<file path="src/rtl/fetch_pkg.sv">
// -----------------------------------------------------------------------------
// fetch_pkg
// Shared definitions for the instruction-fetch sequencer: FSM state encoding,
// default datapath widths and the NOP pattern used to fill empty entries.
// -----------------------------------------------------------------------------
package fetch_pkg;

    localparam int ADDR_W_DEF  = 10;
    localparam int INSTR_W_DEF = 32;

    // addi x0, x0, 0 -- harmless filler so empty storage reads as a NOP in waves
    localparam logic [31:0] NOP = 32'h0000_0013;

    typedef enum logic [1:0] {
        ST_IDLE  = 2'd0,
        ST_RUN   = 2'd1,
        ST_HOLD  = 2'd2,
        ST_FLUSH = 2'd3
    } fetch_state_e;

endpackage

</file>
<file path="src/rtl/fetch_sequencer_if.sv">
// -----------------------------------------------------------------------------
// fetch_sequencer_if
// Bundles the instruction-memory read port and the decode valid/ready port.
//   master : sequencer side (drives imem_en/imem_addr and the decode payload)
//   slave  : memory + decode side (drives imem_rdata and inst_ready)
// -----------------------------------------------------------------------------
interface fetch_sequencer_if
    import fetch_pkg::*;
#(
    parameter int ADDR_W  = ADDR_W_DEF,
    parameter int INSTR_W = INSTR_W_DEF
);
    logic               imem_en;
    logic [ADDR_W-1:0]  imem_addr;
    logic [INSTR_W-1:0] imem_rdata;
    logic [INSTR_W-1:0] Instruction;
    logic [ADDR_W-1:0]  Add;
    logic               inst_valid;
    logic               inst_ready;

    modport master (
        output imem_en, imem_addr, Instruction, Add, inst_valid,
        input  imem_rdata, inst_ready
    );

    modport slave (
        input  imem_en, imem_addr, Instruction, Add, inst_valid,
        output imem_rdata, inst_ready
    );
endinterface

</file>
<file path="src/rtl/fetch_skid_buf.sv">
// -----------------------------------------------------------------------------
// fetch_skid_buf
// One-entry {instruction, address} holding buffer. Catches a memory response
// that arrives while the decode output register is stalled.
// Ports:
//   clk, rst_n            clock, async active-low reset
//   push_i/pop_i/flush_i  write entry / release entry / discard entry
//   instr_i, addr_i       entry written on push
//   instr_o, addr_o       stored entry
//   full_o                entry valid
// Flush wins over push, push over pop (push and pop never coincide).
// -----------------------------------------------------------------------------
module fetch_skid_buf
    import fetch_pkg::*;
#(
    parameter int ADDR_W  = ADDR_W_DEF,
    parameter int INSTR_W = INSTR_W_DEF
) (
    input  logic               clk,
    input  logic               rst_n,
    input  logic               push_i,
    input  logic               pop_i,
    input  logic               flush_i,
    input  logic [INSTR_W-1:0] instr_i,
    input  logic [ADDR_W-1:0]  addr_i,
    output logic [INSTR_W-1:0] instr_o,
    output logic [ADDR_W-1:0]  addr_o,
    output logic               full_o
);
    logic               full_q,  full_d;
    logic [INSTR_W-1:0] instr_q, instr_d;
    logic [ADDR_W-1:0]  addr_q,  addr_d;

    always_comb begin
        full_d  = full_q;
        instr_d = instr_q;
        addr_d  = addr_q;
        if (flush_i || (pop_i && !push_i)) begin
            full_d  = 1'b0;
            instr_d = INSTR_W'(NOP);
            addr_d  = '0;
        end else if (push_i) begin
            full_d  = 1'b1;
            instr_d = instr_i;
            addr_d  = addr_i;
        end
    end

    always_ff @(posedge clk or negedge rst_n) begin
        if (!rst_n) begin
            full_q  <= 1'b0;
            instr_q <= INSTR_W'(NOP);
            addr_q  <= '0;
        end else begin
            full_q  <= full_d;
            instr_q <= instr_d;
            addr_q  <= addr_d;
        end
    end

    assign instr_o = instr_q;
    assign addr_o  = addr_q;
    assign full_o  = full_q;
endmodule

</file>
<file path="src/rtl/fetch_sequencer.sv">
// -----------------------------------------------------------------------------
// fetch_sequencer
// Owns the PC, issues reads to a 1-cycle-latency instruction memory, applies
// branch redirects and hands {Instruction, Add} to decode over valid/ready.
// Ports:
//   clk, Reset       clock, async active-low reset
//   en               fetch enable (0 drains and parks in IDLE)
//   Branch           redirect this cycle to TargetAddress (highest priority)
//   TargetAddress    redirect target
//   bus (master)     imem_en/imem_addr/imem_rdata, Instruction/Add/inst_valid/inst_ready
//   state            FSM state for debug
// Output path: a registered output slot plus a bypass of the memory response,
// so a response into an empty slot is visible the cycle it arrives.
// -----------------------------------------------------------------------------
module fetch_sequencer
    import fetch_pkg::*;
#(
    parameter int                ADDR_W   = ADDR_W_DEF,
    parameter int                INSTR_W  = INSTR_W_DEF,
    parameter logic [ADDR_W-1:0] RESET_PC = '0
) (
    input  logic               clk,
    input  logic               Reset,
    input  logic               en,
    input  logic               Branch,
    input  logic [ADDR_W-1:0]  TargetAddress,
    fetch_sequencer_if.master  bus,
    output logic [1:0]         state
);
    fetch_state_e       state_q, state_d;
    logic [ADDR_W-1:0]  pc_q, pc_d;
    logic               inflight_q, inflight_d;
    logic [ADDR_W-1:0]  inflight_addr_q, inflight_addr_d;
    logic               out_valid_q, out_valid_d;
    logic [INSTR_W-1:0] out_instr_q, out_instr_d;
    logic [ADDR_W-1:0]  out_addr_q, out_addr_d;

    logic               skid_full, skid_full_d;
    logic [INSTR_W-1:0] skid_instr;
    logic [ADDR_W-1:0]  skid_addr;
    logic               inst_valid, xfer, issue, skid_push, skid_pop;

    // Head of the output: the register if occupied, otherwise the live response.
    assign inst_valid      = out_valid_q | inflight_q;
    assign xfer            = inst_valid & bus.inst_ready;
    assign bus.inst_valid  = inst_valid;
    assign bus.Instruction = out_valid_q ? out_instr_q :
                             (inflight_q ? bus.imem_rdata : '0);
    assign bus.Add         = out_valid_q ? out_addr_q :
                             (inflight_q ? inflight_addr_q : '0);

    // Issue only if the slot is guaranteed free when the response lands;
    // a stalled bypass still counts as free, which is what the skid absorbs.
    assign issue     = (state_q == ST_RUN) && en && !Branch && (!out_valid_q || xfer);
    assign skid_push = !Branch && inflight_q && out_valid_q && !xfer;
    assign skid_pop  = !Branch && skid_full && out_valid_q && xfer;
    assign skid_full_d = skid_push | (skid_full & ~skid_pop);

    assign bus.imem_en   = issue;
    assign bus.imem_addr = pc_q;       // parked on pc when idle: no address toggling
    assign state         = state_q;

    fetch_skid_buf #(.ADDR_W(ADDR_W), .INSTR_W(INSTR_W)) u_skid (
        .clk     (clk),
        .rst_n   (Reset),
        .push_i  (skid_push),
        .pop_i   (skid_pop),
        .flush_i (Branch),
        .instr_i (bus.imem_rdata),
        .addr_i  (inflight_addr_q),
        .instr_o (skid_instr),
        .addr_o  (skid_addr),
        .full_o  (skid_full)
    );

    always_comb begin
        pc_d            = pc_q;
        inflight_d      = issue;
        inflight_addr_d = inflight_addr_q;
        out_valid_d     = out_valid_q;
        out_instr_d     = out_instr_q;
        out_addr_d      = out_addr_q;

        if (Branch)     pc_d = TargetAddress;
        else if (issue) pc_d = pc_q + ADDR_W'(1);
        if (issue)      inflight_addr_d = pc_q;

        if (Branch) begin
            out_valid_d = 1'b0;
        end else if (out_valid_q) begin
            if (xfer) begin
                if (skid_full) begin
                    out_instr_d = skid_instr;
                    out_addr_d  = skid_addr;
                end else if (inflight_q) begin
                    out_instr_d = bus.imem_rdata;
                    out_addr_d  = inflight_addr_q;
                end else begin
                    out_valid_d = 1'b0;
                end
            end
        end else if (inflight_q && !xfer) begin
            // Bypassed response not taken: park it in the output register.
            out_valid_d = 1'b1;
            out_instr_d = bus.imem_rdata;
            out_addr_d  = inflight_addr_q;
        end
    end

    always_comb begin
        state_d = state_q;
        unique case (state_q)
            ST_IDLE: if (!Branch && en) state_d = ST_RUN;
            ST_RUN, ST_HOLD: begin
                if (Branch) begin
                    state_d = en ? ST_FLUSH : ST_IDLE;
                end else begin
                    if (skid_push)     state_d = ST_HOLD;
                    else if (skid_pop) state_d = ST_RUN;
                    if (!en && !inflight_d && !out_valid_d && !skid_full_d)
                        state_d = ST_IDLE;
                end
            end
            ST_FLUSH: state_d = !en ? ST_IDLE : (Branch ? ST_FLUSH : ST_RUN);
            default:  state_d = ST_IDLE;
        endcase
    end

    always_ff @(posedge clk or negedge Reset) begin
        if (!Reset) begin
            state_q         <= ST_IDLE;
            pc_q            <= RESET_PC;
            inflight_q      <= 1'b0;
            inflight_addr_q <= '0;
            out_valid_q     <= 1'b0;
            out_instr_q     <= '0;
            out_addr_q      <= '0;
        end else begin
            state_q         <= state_d;
            pc_q            <= pc_d;
            inflight_q      <= inflight_d;
            inflight_addr_q <= inflight_addr_d;
            out_valid_q     <= out_valid_d;
            out_instr_q     <= out_instr_d;
            out_addr_q      <= out_addr_d;
        end
    end
endmodule

</file>
<file path="src/flat_wrapper.sv">
// flat-port wrapper written by rule: the top's interface ports become plain ports
module fetch_sequencer_flat import fetch_pkg::*;
#(
    parameter int                ADDR_W   = ADDR_W_DEF,
    parameter int                INSTR_W  = INSTR_W_DEF,
    parameter logic [ADDR_W-1:0] RESET_PC = '0
)
  (clk, Reset, en, Branch, TargetAddress, state, bus_imem_en, bus_imem_addr, bus_Instruction, bus_Add, bus_inst_valid, bus_imem_rdata, bus_inst_ready);
  fetch_sequencer_if #(.ADDR_W(ADDR_W), .INSTR_W(INSTR_W)) bus_i ();
  input  logic clk;
  input  logic Reset;
  input  logic en;
  input  logic Branch;
  input  logic [ADDR_W-1:0] TargetAddress;
  output logic [1:0] state;
  output wire logic [$bits(bus_i.imem_en)-1:0] bus_imem_en;
  output wire logic [$bits(bus_i.imem_addr)-1:0] bus_imem_addr;
  output wire logic [$bits(bus_i.Instruction)-1:0] bus_Instruction;
  output wire logic [$bits(bus_i.Add)-1:0] bus_Add;
  output wire logic [$bits(bus_i.inst_valid)-1:0] bus_inst_valid;
  input wire logic [$bits(bus_i.imem_rdata)-1:0] bus_imem_rdata;
  input wire logic [$bits(bus_i.inst_ready)-1:0] bus_inst_ready;
  assign bus_imem_en = bus_i.imem_en;
  assign bus_imem_addr = bus_i.imem_addr;
  assign bus_Instruction = bus_i.Instruction;
  assign bus_Add = bus_i.Add;
  assign bus_inst_valid = bus_i.inst_valid;
  assign bus_i.imem_rdata = bus_imem_rdata;
  assign bus_i.inst_ready = bus_inst_ready;
  fetch_sequencer #(.ADDR_W(ADDR_W), .INSTR_W(INSTR_W), .RESET_PC(RESET_PC)) u_core (.clk(clk), .Reset(Reset), .en(en), .Branch(Branch), .TargetAddress(TargetAddress), .bus(bus_i), .state(state));
endmodule
</file>
<file path="config.mk">
export PLATFORM = ihp-sg13g2
export DESIGN_NAME = fetch_sequencer_flat
export DESIGN_NICKNAME = d
export VERILOG_FILES = /design/src/rtl/fetch_pkg.sv /design/src/rtl/fetch_sequencer_if.sv /design/src/rtl/fetch_skid_buf.sv /design/src/rtl/fetch_sequencer.sv /design/src/flat_wrapper.sv
export SDC_FILE = /design/constraint.sdc
export NUM_CORES = 1
export LEC_CHECK = 0
export CORE_UTILIZATION = 43
export CTS_CLUSTER_SIZE = 4
export DETAILED_ROUTE_END_ITERATION = 10
export DONT_BUFFER_PORTS = 1
export GPL_TIMING_DRIVEN = 0
export PLACE_DENSITY_LB_ADDON = 0.05
export SYNTH_ARGS = -nofsm -noshare
export SYNTH_HDL_FRONTEND = slang
export SYNTH_SLANG_ARGS = --single-unit
</file>
<file path="constraint.sdc">
create_clock -name clk -period 2.7 [get_ports clk]
set_input_delay 0.27 -clock clk [delete_from_list [all_inputs] [get_ports clk]]
set_output_delay 0.27 -clock clk [all_outputs]
set_load 0.1 [all_outputs]
</file>
==> qor.yml, run 1 <==
clock_network:
  postCtsSetupRepairBufs: 0
  cts_buffers: 17
  clock_latency_ns: 0.30
  clock_path_buffers: 2
  cts_tree: "done"
  cts.reportedPaths.clkPinSlew_ns: 0.03
  cts_root_buffer: "buf_8"
  cts_sinks: 109
  postCtsHoldBufs: 0
  ctsResizeCount: 0
  cts-htree-levels: 4
timing:
  tightest_slew_ns: 1.101
  rsz0062_at_grt: "false"
  finalWorstSetupSlack_ns: 0.1793
  skew_ns: 0.005013
  drv_fanout: 1
  maxSlewViolCount: 0
  layout_min_cycle_time_ns: 2.521
  clock.fmax_ghz: 0.3967
  setup_violations: 0
  final_hold_viol_count: 0
  fin_setup_tns_ns: 0
  slew_headroom: 0.5608
  min_period_over_period: 0.9336
yosys:
  synth_most_common_cell: "dfrbpq_1"
  synth_common_cells: "dfrbpq_1, nand2_1, a21oi_1"
  ys_seq_area_frac: 0.5285
  ys_warn_count: 1
  ys_ff_latch: 109
  avgSynthCellArea_um2: 15.48
  syn_area_um2: 10110
  synth_top_area_share: 0.5285
  syn_nets: 700
  synth_top_cells_by_area: "dfrbpq_1, a21oi_1, nand2_1"
  synthFlopType: "dfrbpq_1"
  synthDistinctLibCells: 29
  synth_top_cell_by_area: "dfrbpq_1"
  syn_inst: 653
critical_path:
  cp_common_cell: "buf_1"
  rr_worst_depth: 7
  worstSetupStartpointType: "flop"
  path_cells: "buf_2 -> buf_2 -> buf_1 -> buf_2 -> buf_1 -> buf_1 -> buf_1 -> o21ai_1"
  crit_slowest_cell: "o21ai_1"
  worst_ep_arrival_time_ns: 2.25
  crit_type: "reg -> out"
  cp_data_required_time_ns: 2.43
  cp_slowest_stage_delay_ns: 0.88
  cp_max_fo: 8
  cp-end-kind: "output port"
die:
  placeableCoreArea_um2: 23080
  dieHeight_um: 188.3
  die_w_um: 188.3
  die_area_um2: 35460
  placementRows: 40
  start_util: 0.4379
  io_pins: 103
  n_tap_cell: 0
placed_design:
  dp_cells: 698
  post-place-ws_ns: 0.4725
  postPlaceCellArea_um2: 10430
  place_congestion: 0.5114
  port_buffers: 0
  dp_hpwl_um: 17060
power_and_ir_drop:
  p_leak_nw: 797.6
  ir_worst_vdd_mv: 4.100
  pwr_density_cell_nw_per_um2: 456.7
global_route:
  grt_max_degree: 110
  grtUsageTotal: 0.08569
  grt_pass1_vias: 4794
  overflow: 0
  antenna_found_initial: 0
  grt_pass1_wl_um: 34460
routing:
  wl_metal3_um: 9923
  vias: 4728
  dr.first_iter.drc_count: 233
  routed-wl-metal4_um: 787
  viasPerCell: 6.585
  dr.pass1.iters: 5
  drc: 0
  antenna_left: 0
  metal2_length_um: 12000
  wire_per_inst_um: 31.62
  routed_wl_um: 22710
flow_run:
  cap_violations: 0
layout:
  final_cells: 718
  multi_input_area_um2: 3935
  fin_nets: 764
  syn2layout_area_growth_pct: 10.81
  finalInstanceArea_um2: 11200
  fin_util: 0.4852
  n_antenna_cell: 0
  fill_cells: 1373
  final_layout_size_suffix_gt1_frac: 0.07382
  regArea_um2: 5340
status:
  violations: "fanout limit"
  outcome: "finished with violations"
worst_hold_path:
  hold_path_depth: 1
  worstHoldPathType: "in -> reg"
-- cell type report --
class | instances | share of cell area
buffer | 53 | 0.04990
clock buffer | 17 | 0.06691
clock inverter | 3 | 0.001458
inverter | 49 | 0.02430
multi-input combinational | 442 | 0.3514
sequential | 109 | 0.4768
timing repair buffer | 45 | 0.02916
-- layer usage --
| metal | vias up | part of all wire | global-route usage |
|---|---|---|---|
| Metal4 | 0 | 0.035 | 0.002005 |
| Metal2 | 2239 | 0.53 | 0.2149 |
| Metal1 | 2394 | - | - |
| Metal3 | 95 | 0.44 | 0.1350 |
| Metal5 | - | 0 | 0 |
-- final timing paths --
check	from	end	slack (ns)
hold / removal	bus_imem_rdata[0]	u_core.u_skid.instr_o[0]$_DFFE_PN1P_	0.05
min in group asynchronous	Reset	u_core.bus.imem_addr[9]$_DFFE_PN0P_	0.07
setup reg to reg	u_core.state[0]$_DFFE_PN0P_	u_core.inflight_addr_q[1]$_DFFE_PN0P_	0.71
setup / recovery	u_core.out_valid_q$_DFF_PN0_	bus_Add[1]	0.18
max in group asynchronous	Reset	u_core.out_instr_q[20]$_DFFE_PN0P_	2.54
hold reg to reg	u_core.u_skid.instr_o[0]$_DFFE_PN1P_	u_core.u_skid.instr_o[0]$_DFFE_PN1P_	0.29
-- kinds of logic (layout without fill, tap and decap cells) --
group,Yosys count,in the layout,share of synthesized area
and+or+nand+nor,234,234,0.1833
xor gates and xnor gates,2,2,0.002873
AOI/OAI and AO/OA,198,198,0.1887
DFF,109,109,0.5285
muxes,8,8,0.01437
buffers and inverters,102,167,0.08224
-- power by group --
| part | internal [mW] | total, mW | switching [mW] |
|---|---|---|---|
| registers | 2.74 | 3.03 | 0.283 |
| clock network | 0.891 | 1.36 | 0.465 |
| logic | 0.223 | 0.731 | 0.507 |
| total | 3.86 | 5.11 | 1.26 |
-- stage by stage --
stage / hold WS [ns] / power, mW
final: 0.05063 / 5.114
after global routing: 0.03811 / 5.299
after detailed placement: 0.2793 / 3.784
after floorplan: 0.2634 / 3.606
after CTS: 0.02896 / 5.152
after global placement: 0.2730 / 3.746
-- worst max-delay path: cells and delay by family (launching register included) --
| kind | cells | cell delay, ns |
|---|---|---|
| AOI/OAI and AO/OA | 1 | 0.88 |
| buffers and inverters | 7 | 0.90 |
| DFF | 1 | 0.17 |
-- state kept, by name, indices dropped and copies added (netlist names) --
signal,count
u_core.u_skid.instr_o,32
u_core.inflight_q,1
u_core.out_addr_q,10
u_core.u_skid.addr_o,10
u_core.state,2
u_core.inflight_addr_q,10
u_core.u_skid.full_o,1
u_core.out_instr_q,32
u_core.bus.imem_addr,10
u_core.out_valid_q,1
-- cell usage in the layout, fill, tap and decap left out --
cell type  netlist  routed
nand2_1        102     102
inv_1           48      51
a21oi_2          1       1
nand4_1          1       1
nor2_2           1       1
nor2_1          60      60
o21ai_1         54      54
and2_1          42      42
buf_2           16      16
mux2_1           8       8
buf_8            4       5
a22oi_1         48      48
a21o_1           1       1
a21oi_1         91      91
nor2b_1          7       7
nor2b_2          1       1
nor3_2           1       1
nor3_1           2       2
xnor2_1          2       2
buf_16           0      16
nand3_1          7       7
or4_1            1       1
buf_1           22      67
a221oi_1         3       3
or2_1            2       2
inv_4            1       1
nand2b_1         6       6
dfrbpq_1       109     109
buf_4           11      11
and3_1           1       1
No activity file was read; power rests on OpenSTA's default activity.
==> run 2, diff against run 1 <==
Settings changed: CORE_UTILIZATION 43 to 67.
==> run 2 against run 1 <==
  * The flow still finishes with violations (fanout limit)
  * Critical endpoint is now bus_Instruction[28]
  * Worst setup slack worse by 0.00062 ns
  * Cell area down 2.7%
  * Critical path type unchanged
  * Sequential power about the same
  * Power down 10%
  * Non-clock buffer count up 3
  * Wire length down 7.8%
==> qor.yml, run 2 (synthesis gave the netlist of run 1 again) <==
layout:
  syn2layout_area_growth_pct: 7.773
  n_antenna_cell: 0
  fin_nets: 767
  layout_common_cells: "dfrbpq_1, nand2_1, a21oi_1, buf_1, nor2_1"
  final_common_cell: "dfrbpq_1"
  final_layout_size_suffix_gt1_frac: 0.07490
routing:
  drc: 0
  antenna_left: 0
  dr.pass1.iters: 4
  dr.first_iter.drc_count: 261
  routed_wl_um: 20940
  wire_per_inst_um: 29.04
  vias: 4808
  viasPerCell: 6.669
clock_network:
  cts_sinks: 109
  clock_path_buffers: 2
  cts_tree: "done"
  cts.reportedPaths.clkPinSlew_ns: 0.04
  cts_root_buffer: "buf_4"
  clock_latency_ns: 0.34
  postCtsSetupRepairBufs: 0
  cts_buffers: 17
  cts-htree-levels: 4
global_route:
  antenna_found_initial: 0
  grt_pass1_vias: 4818
  grtUsageTotal: 0.1166
  overflow: 0
  grt_max_degree: 110
  grt_pass1_wl_um: 32990
die:
  die_area_um2: 24910
  die_w_um: 157.8
  placeableCoreArea_um2: 14810
  start_util: 0.6826
  io_pins: 103
  n_tap_cell: 0
  dieHeight_um: 157.8
  placementRows: 32
power_and_ir_drop:
  p_leak_nw: 305.6
  power_mw: 4.599
  pwr_density_cell_nw_per_um2: 422.2
  ir_worst_vdd_mv: 5.746
timing:
  maxSlewViolCount: 0
  setup_violations: 0
  skew_ns: 0.006786
  layout_min_cycle_time_ns: 2.521
  tightest_slew_ns: 1.083
  min_period_over_period: 0.9338
  final_hold_viol_count: 0
  drv_fanout: 1
  rsz0062_at_grt: "false"
  fin_setup_tns_ns: 0
  clock.fmax_ghz: 0.3966
  slew_headroom: 0.5680
critical_path:
  worstSetupStartpointType: "flop"
  cp-end-kind: "output port"
  reg2reg_setup_slack_ns: 0.70
  worst_ep_arrival_time_ns: 2.25
  rr_startpoint: "u_core.state[0]$_DFFE_PN0P_"
  cp_data_required_time_ns: 2.43
  r2r-end: "u_core.inflight_addr_q[4]$_DFFE_PN0P_"
  cp_max_fo: 8
  crit_type: "reg -> out"
  rr_worst_depth: 7
worst_hold_path:
  hold_path_depth: 1
  hold_path_startpoint: "bus_imem_rdata[1]"
  worstHoldPathType: "in -> reg"
  min_to: "u_core.u_skid.instr_o[1]$_DFFE_PN1P_"
placed_design:
  port_buffers: 0
  dp_hpwl_um: 15710
  place_congestion: 0.5093
flow_run:
  cap_violations: 0
status:
  outcome: "finished with violations"
  violations: "fanout limit"
run 2: how the worst max path moves through the flow:
stage	startpoint	endpoint	slack, ns	cells after the start
floorplan	u_core.out_valid_q$_DFF_PN0_	bus_Instruction[0]	1.06	5
global placement	u_core.out_valid_q$_DFF_PN0_	bus_Add[0]	0.80	5
detailed placement	u_core.out_valid_q$_DFF_PN0_	bus_Add[1]	0.49	8
CTS	u_core.out_valid_q$_DFF_PN0_	bus_Add[1]	0.12	8
global route	u_core.out_valid_q$_DFF_PN0_	bus_Instruction[28]	0.03	8
finish	u_core.out_valid_q$_DFF_PN0_	bus_Instruction[28]	0.18	8
run 2: repair_timing:
item / 4_1_cts / 5_1_grt
hold buffers: 0 / 3
setup endpoints to repair: 0 / 1
gates resized for setup: 0 / 1
endpoints found under the hold margin: 0 / 3
run 2: worst max-delay path, cell delays in order (launching register included):
cell and delay [ns]:
dfrbpq_1 0.17, buf_2 0.09, buf_2 0.09, buf_1 0.14
buf_2 0.12, buf_1 0.15, buf_1 0.15, buf_1 0.18
o21ai_1 0.82
run 2: layer usage:
metal,global-route usage,routed length [um],up-vias
Metal4,0.007173,1220,0
Metal2,0.2994,10790,2220
Metal5,0,0,-
Metal1,-,-,2392
Metal3,0.1746,8928,196
run 2: final cells by class:
cell class	instances	area, um2
clock inverter	3	16.33
timing repair buffer	48	377.4
inverter	49	272.2
clock buffer	17	391.9
fill	678	3914
sequential	109	5340
multi-input combinational	442	3935
buffer	53	558.8
run 2: metrics by stage:
stage / area [um2] / worst slack [ns] / utilization / cells / hold WS [ns]
3_3_place_gp: 10110 / 0.7973 / 0.6826 / 653 / 0.2734
2_1_floorplan: 10110 / 1.061 / - / 653 / 0.2634
5_1_grt: 10890 / 0.03250 / 0.7357 / 721 / 0.0008732
3_5_place_dp: 10430 / 0.4924 / 0.7047 / 698 / 0.2802
6_report: 10890 / 0.1787 / 0.7357 / 721 / 0.02268
4_1_cts: 10840 / 0.1150 / 0.7322 / 718 / 0.005104
run 2: where the power goes:
| part | switching (mW) | internal [mW] |
|---|---|---|
| Combinational | 0.513 | 0.225 |
| Sequential | 0.290 | 2.74 |
| Clock | 0.380 | 0.451 |
| Total | 1.18 | 3.42 |
==> run 3, diff against run 2 <==
Settings changed: CORE_UTILIZATION 67 to 69, CTS_BUF_LIST set to sg13g2_buf_4 sg13g2_buf_8, SYNTH_HIERARCHICAL set to 1.
==> run 3 against run 2 <==
  * The run still ends with fanout limit unresolved
  * Power down 7.0%
  * Worst setup slack improved by 0.0057 ns
  * Worst hold slack improved by 0.0040 ns
  * Cell count up 7.5%
  * Sequential power is 3% lower
  * Wire length rose by 6.7%
  * Via count grew 9.6%
  * Critical path depth unchanged
  * Sequential share of layout area fell by 2.6 points
==> qor.yml, run 3 <==
status:
  outcome: "finished with violations"
  violations: "fanout limit"
critical_path:
  cp_data_required_time_ns: 2.43
  cp_common_cell: "buf_2"
  cp_max_fo: 8
  crit_family: "buffers and inverters"
  crit_type: "reg -> out"
  cp_slowest_stage_delay_ns: 0.85
  crit_slowest_cell: "o21ai_1"
  crit_buf_inv: 7
  reg2reg_setup_slack_ns: 0.57
  cp-end-kind: "output port"
  path_cells: "buf_2 -> buf_4 -> buf_2 -> buf_2 -> buf_2 -> buf_1 -> buf_1 -> o21ai_1"
  worst_ep_arrival_time_ns: 2.25
  worstSetupStartpointType: "flop"
timing:
  drv_fanout: 1
  tightest_slew_ns: 1.062
  min_period_over_period: 0.9317
  rsz0062_at_grt: "false"
  clock.fmax_ghz: 0.3975
  finalWorstSetupSlack_ns: 0.1844
  layout_min_cycle_time_ns: 2.516
  slew_headroom: 0.5766
  setup_violations: 0
  fin_setup_tns_ns: 0
  maxSlewViolCount: 0
  skew_ns: 0.002790
  final_hold_viol_count: 0
  hold_ws_ns: 0.02666
die:
  n_tap_cell: 0
  placementRows: 32
  dieHeight_um: 159.3
  io_pins: 103
  die_w_um: 159.3
  die_area_um2: 25380
  placeableCoreArea_um2: 14980
  start_util: 0.7117
power_and_ir_drop:
  p_leak_nw: 282.6
  ir_worst_vdd_mv: 3.992
  pwr_density_cell_nw_per_um2: 372.1
  power_mw: 4.275
routing:
  vias: 5271
  dr.pass1.iters: 5
  dr.first_iter.drc_count: 420
  wl_metal3_um: 9820
  wire_per_inst_um: 28.81
  metal2_length_um: 11390
  routed-wl-metal4_um: 1118
  drc: 0
  routed_wl_um: 22330
  antenna_left: 0
  viasPerCell: 6.801
yosys:
  ys_ff_latch: 109
  synth_top_cell_by_area: "dfrbpq_1"
  synthDistinctLibCells: 30
  syn_inst: 700
  synth_top_area_share: 0.5009
  syn_nets: 747
  synth_common_cells: "nand2_1, dfrbpq_1, o21ai_1"
  synth_top_cells_by_area: "dfrbpq_1, nand2_1, o21ai_1"
  synth_most_common_cell: "nand2_1"
  syn_area_um2: 10660
  ys_seq_area_frac: 0.5009
  avgSynthCellArea_um2: 15.23
  synthFlopType: "dfrbpq_1"
  ys_warn_count: 5
placed_design:
  dp_cells: 751
  port_buffers: 0
  place_congestion: 0.5210
  dp_hpwl_um: 16720
  post-place-ws_ns: 0.4168
clock_network:
  cts_tree: "done"
  clock_path_buffers: 2
  cts_root_buffer: "buf_4"
  postCtsSetupRepairBufs: 0
  clock_latency_ns: 0.34
  cts_buffers: 17
  cts_sinks: 109
  cts.reportedPaths.clkPinSlew_ns: 0.04
  cts-htree-levels: 4
worst_hold_path:
  worstHoldPathType: "in -> async"
global_route:
  overflow: 0
  grtUsageTotal: 0.1192
  grt_pass1_vias: 5215
  use_metal4: 0.0005330
  grt_max_degree: 110
  grt_busiest_layer: "Metal2"
  grt_pass1_wl_um: 35180
  antenna_found_initial: 0
  grtUsagemetal2: 0.3086
  use_metal3: 0.1830
layout:
  regArea_um2: 5340
  multi_input_area_um2: 4670
  n_antenna_cell: 0
  final_cells: 775
  final_layout_size_suffix_gt1_frac: 0.06194
  fin_nets: 821
  syn2layout_area_growth_pct: 7.777
  fill_cells: 660
  layout_common_cells: "nand2_1, dfrbpq_1, o21ai_1, a21oi_1, buf_1"
  final_common_cell: "nand2_1"
flow_run:
  cap_violations: 0
## run 3: what timing repair did
item / 4_1_cts / 5_1_grt
hold buffers: 0 / 2
resized for setup: 0 / 2
endpoints found under the hold margin: 0 / 2
setup endpoints to repair: 0 / 24
## run 3: cell families after synthesis
logic type	after synthesis	share of synthesized area
and+or+nand+nor	302	0.2401
muxes	12	0.02042
buffers and inverters	74	0.06110
DFF	109	0.5009
AOI/OAI and AO/OA	200	0.1734
xor gates and xnor gates	3	0.004085
## run 3: metrics by stage
stage / instance area (um2) / util
2_1_floorplan: 10660 / -
3_3_place_gp: 10660 / 0.7117
3_5_place_dp: 11030 / 0.7364
4_1_cts: 11440 / 0.7637
5_1_grt: 11490 / 0.7671
6_report: 11490 / 0.7671
## run 3: final timing paths
path / startpoint / endpoint / cells past startpoint
setup reg to reg: u_core/out_valid_q$_DFF_PN0_ / u_core/u_skid/instr_o[16]$_DFFE_PN0P_ / 13
max in group asynchronous: Reset / u_core/out_instr_q[28]$_DFFE_PN0P_ / 0
hold / removal: Reset / u_core/inflight_addr_q[7]$_DFFE_PN0P_ / 0
min in group clk: bus_imem_rdata[10] / u_core/u_skid/instr_o[10]$_DFFE_PN0P_ / 2
hold reg to reg: u_core/u_skid/instr_o[29]$_DFFE_PN0P_ / u_core/u_skid/instr_o[29]$_DFFE_PN0P_ / 2
setup / recovery: u_core/out_valid_q$_DFF_PN0_ / bus_Add[2] / 8
## run 3: area by class of cell
class                   instances  share of cell area
clock buffers                  17             0.03411
flip-flops and latches        109              0.4647
clock inverters                 3            0.001421
multi-input cells             517              0.4064
inverters                      15            0.007579
plain buffers                  59             0.04911
repair buffers                 55             0.03663
## run 3: layer usage
| metal | vias up | part of all wire |
|---|---|---|
| Metal1 | 2586 | - |
| Metal5 | - | 0 |
| Metal4 | 2 | 0.050 |
| Metal3 | 192 | 0.44 |
| Metal2 | 2491 | 0.51 |
## run 3: power breakdown
group | internal [mW] | switching [mW]
registers | 2.70 | 0.245
logic | 0.187 | 0.316
clock network | 0.451 | 0.379
total | 3.33 | 0.941
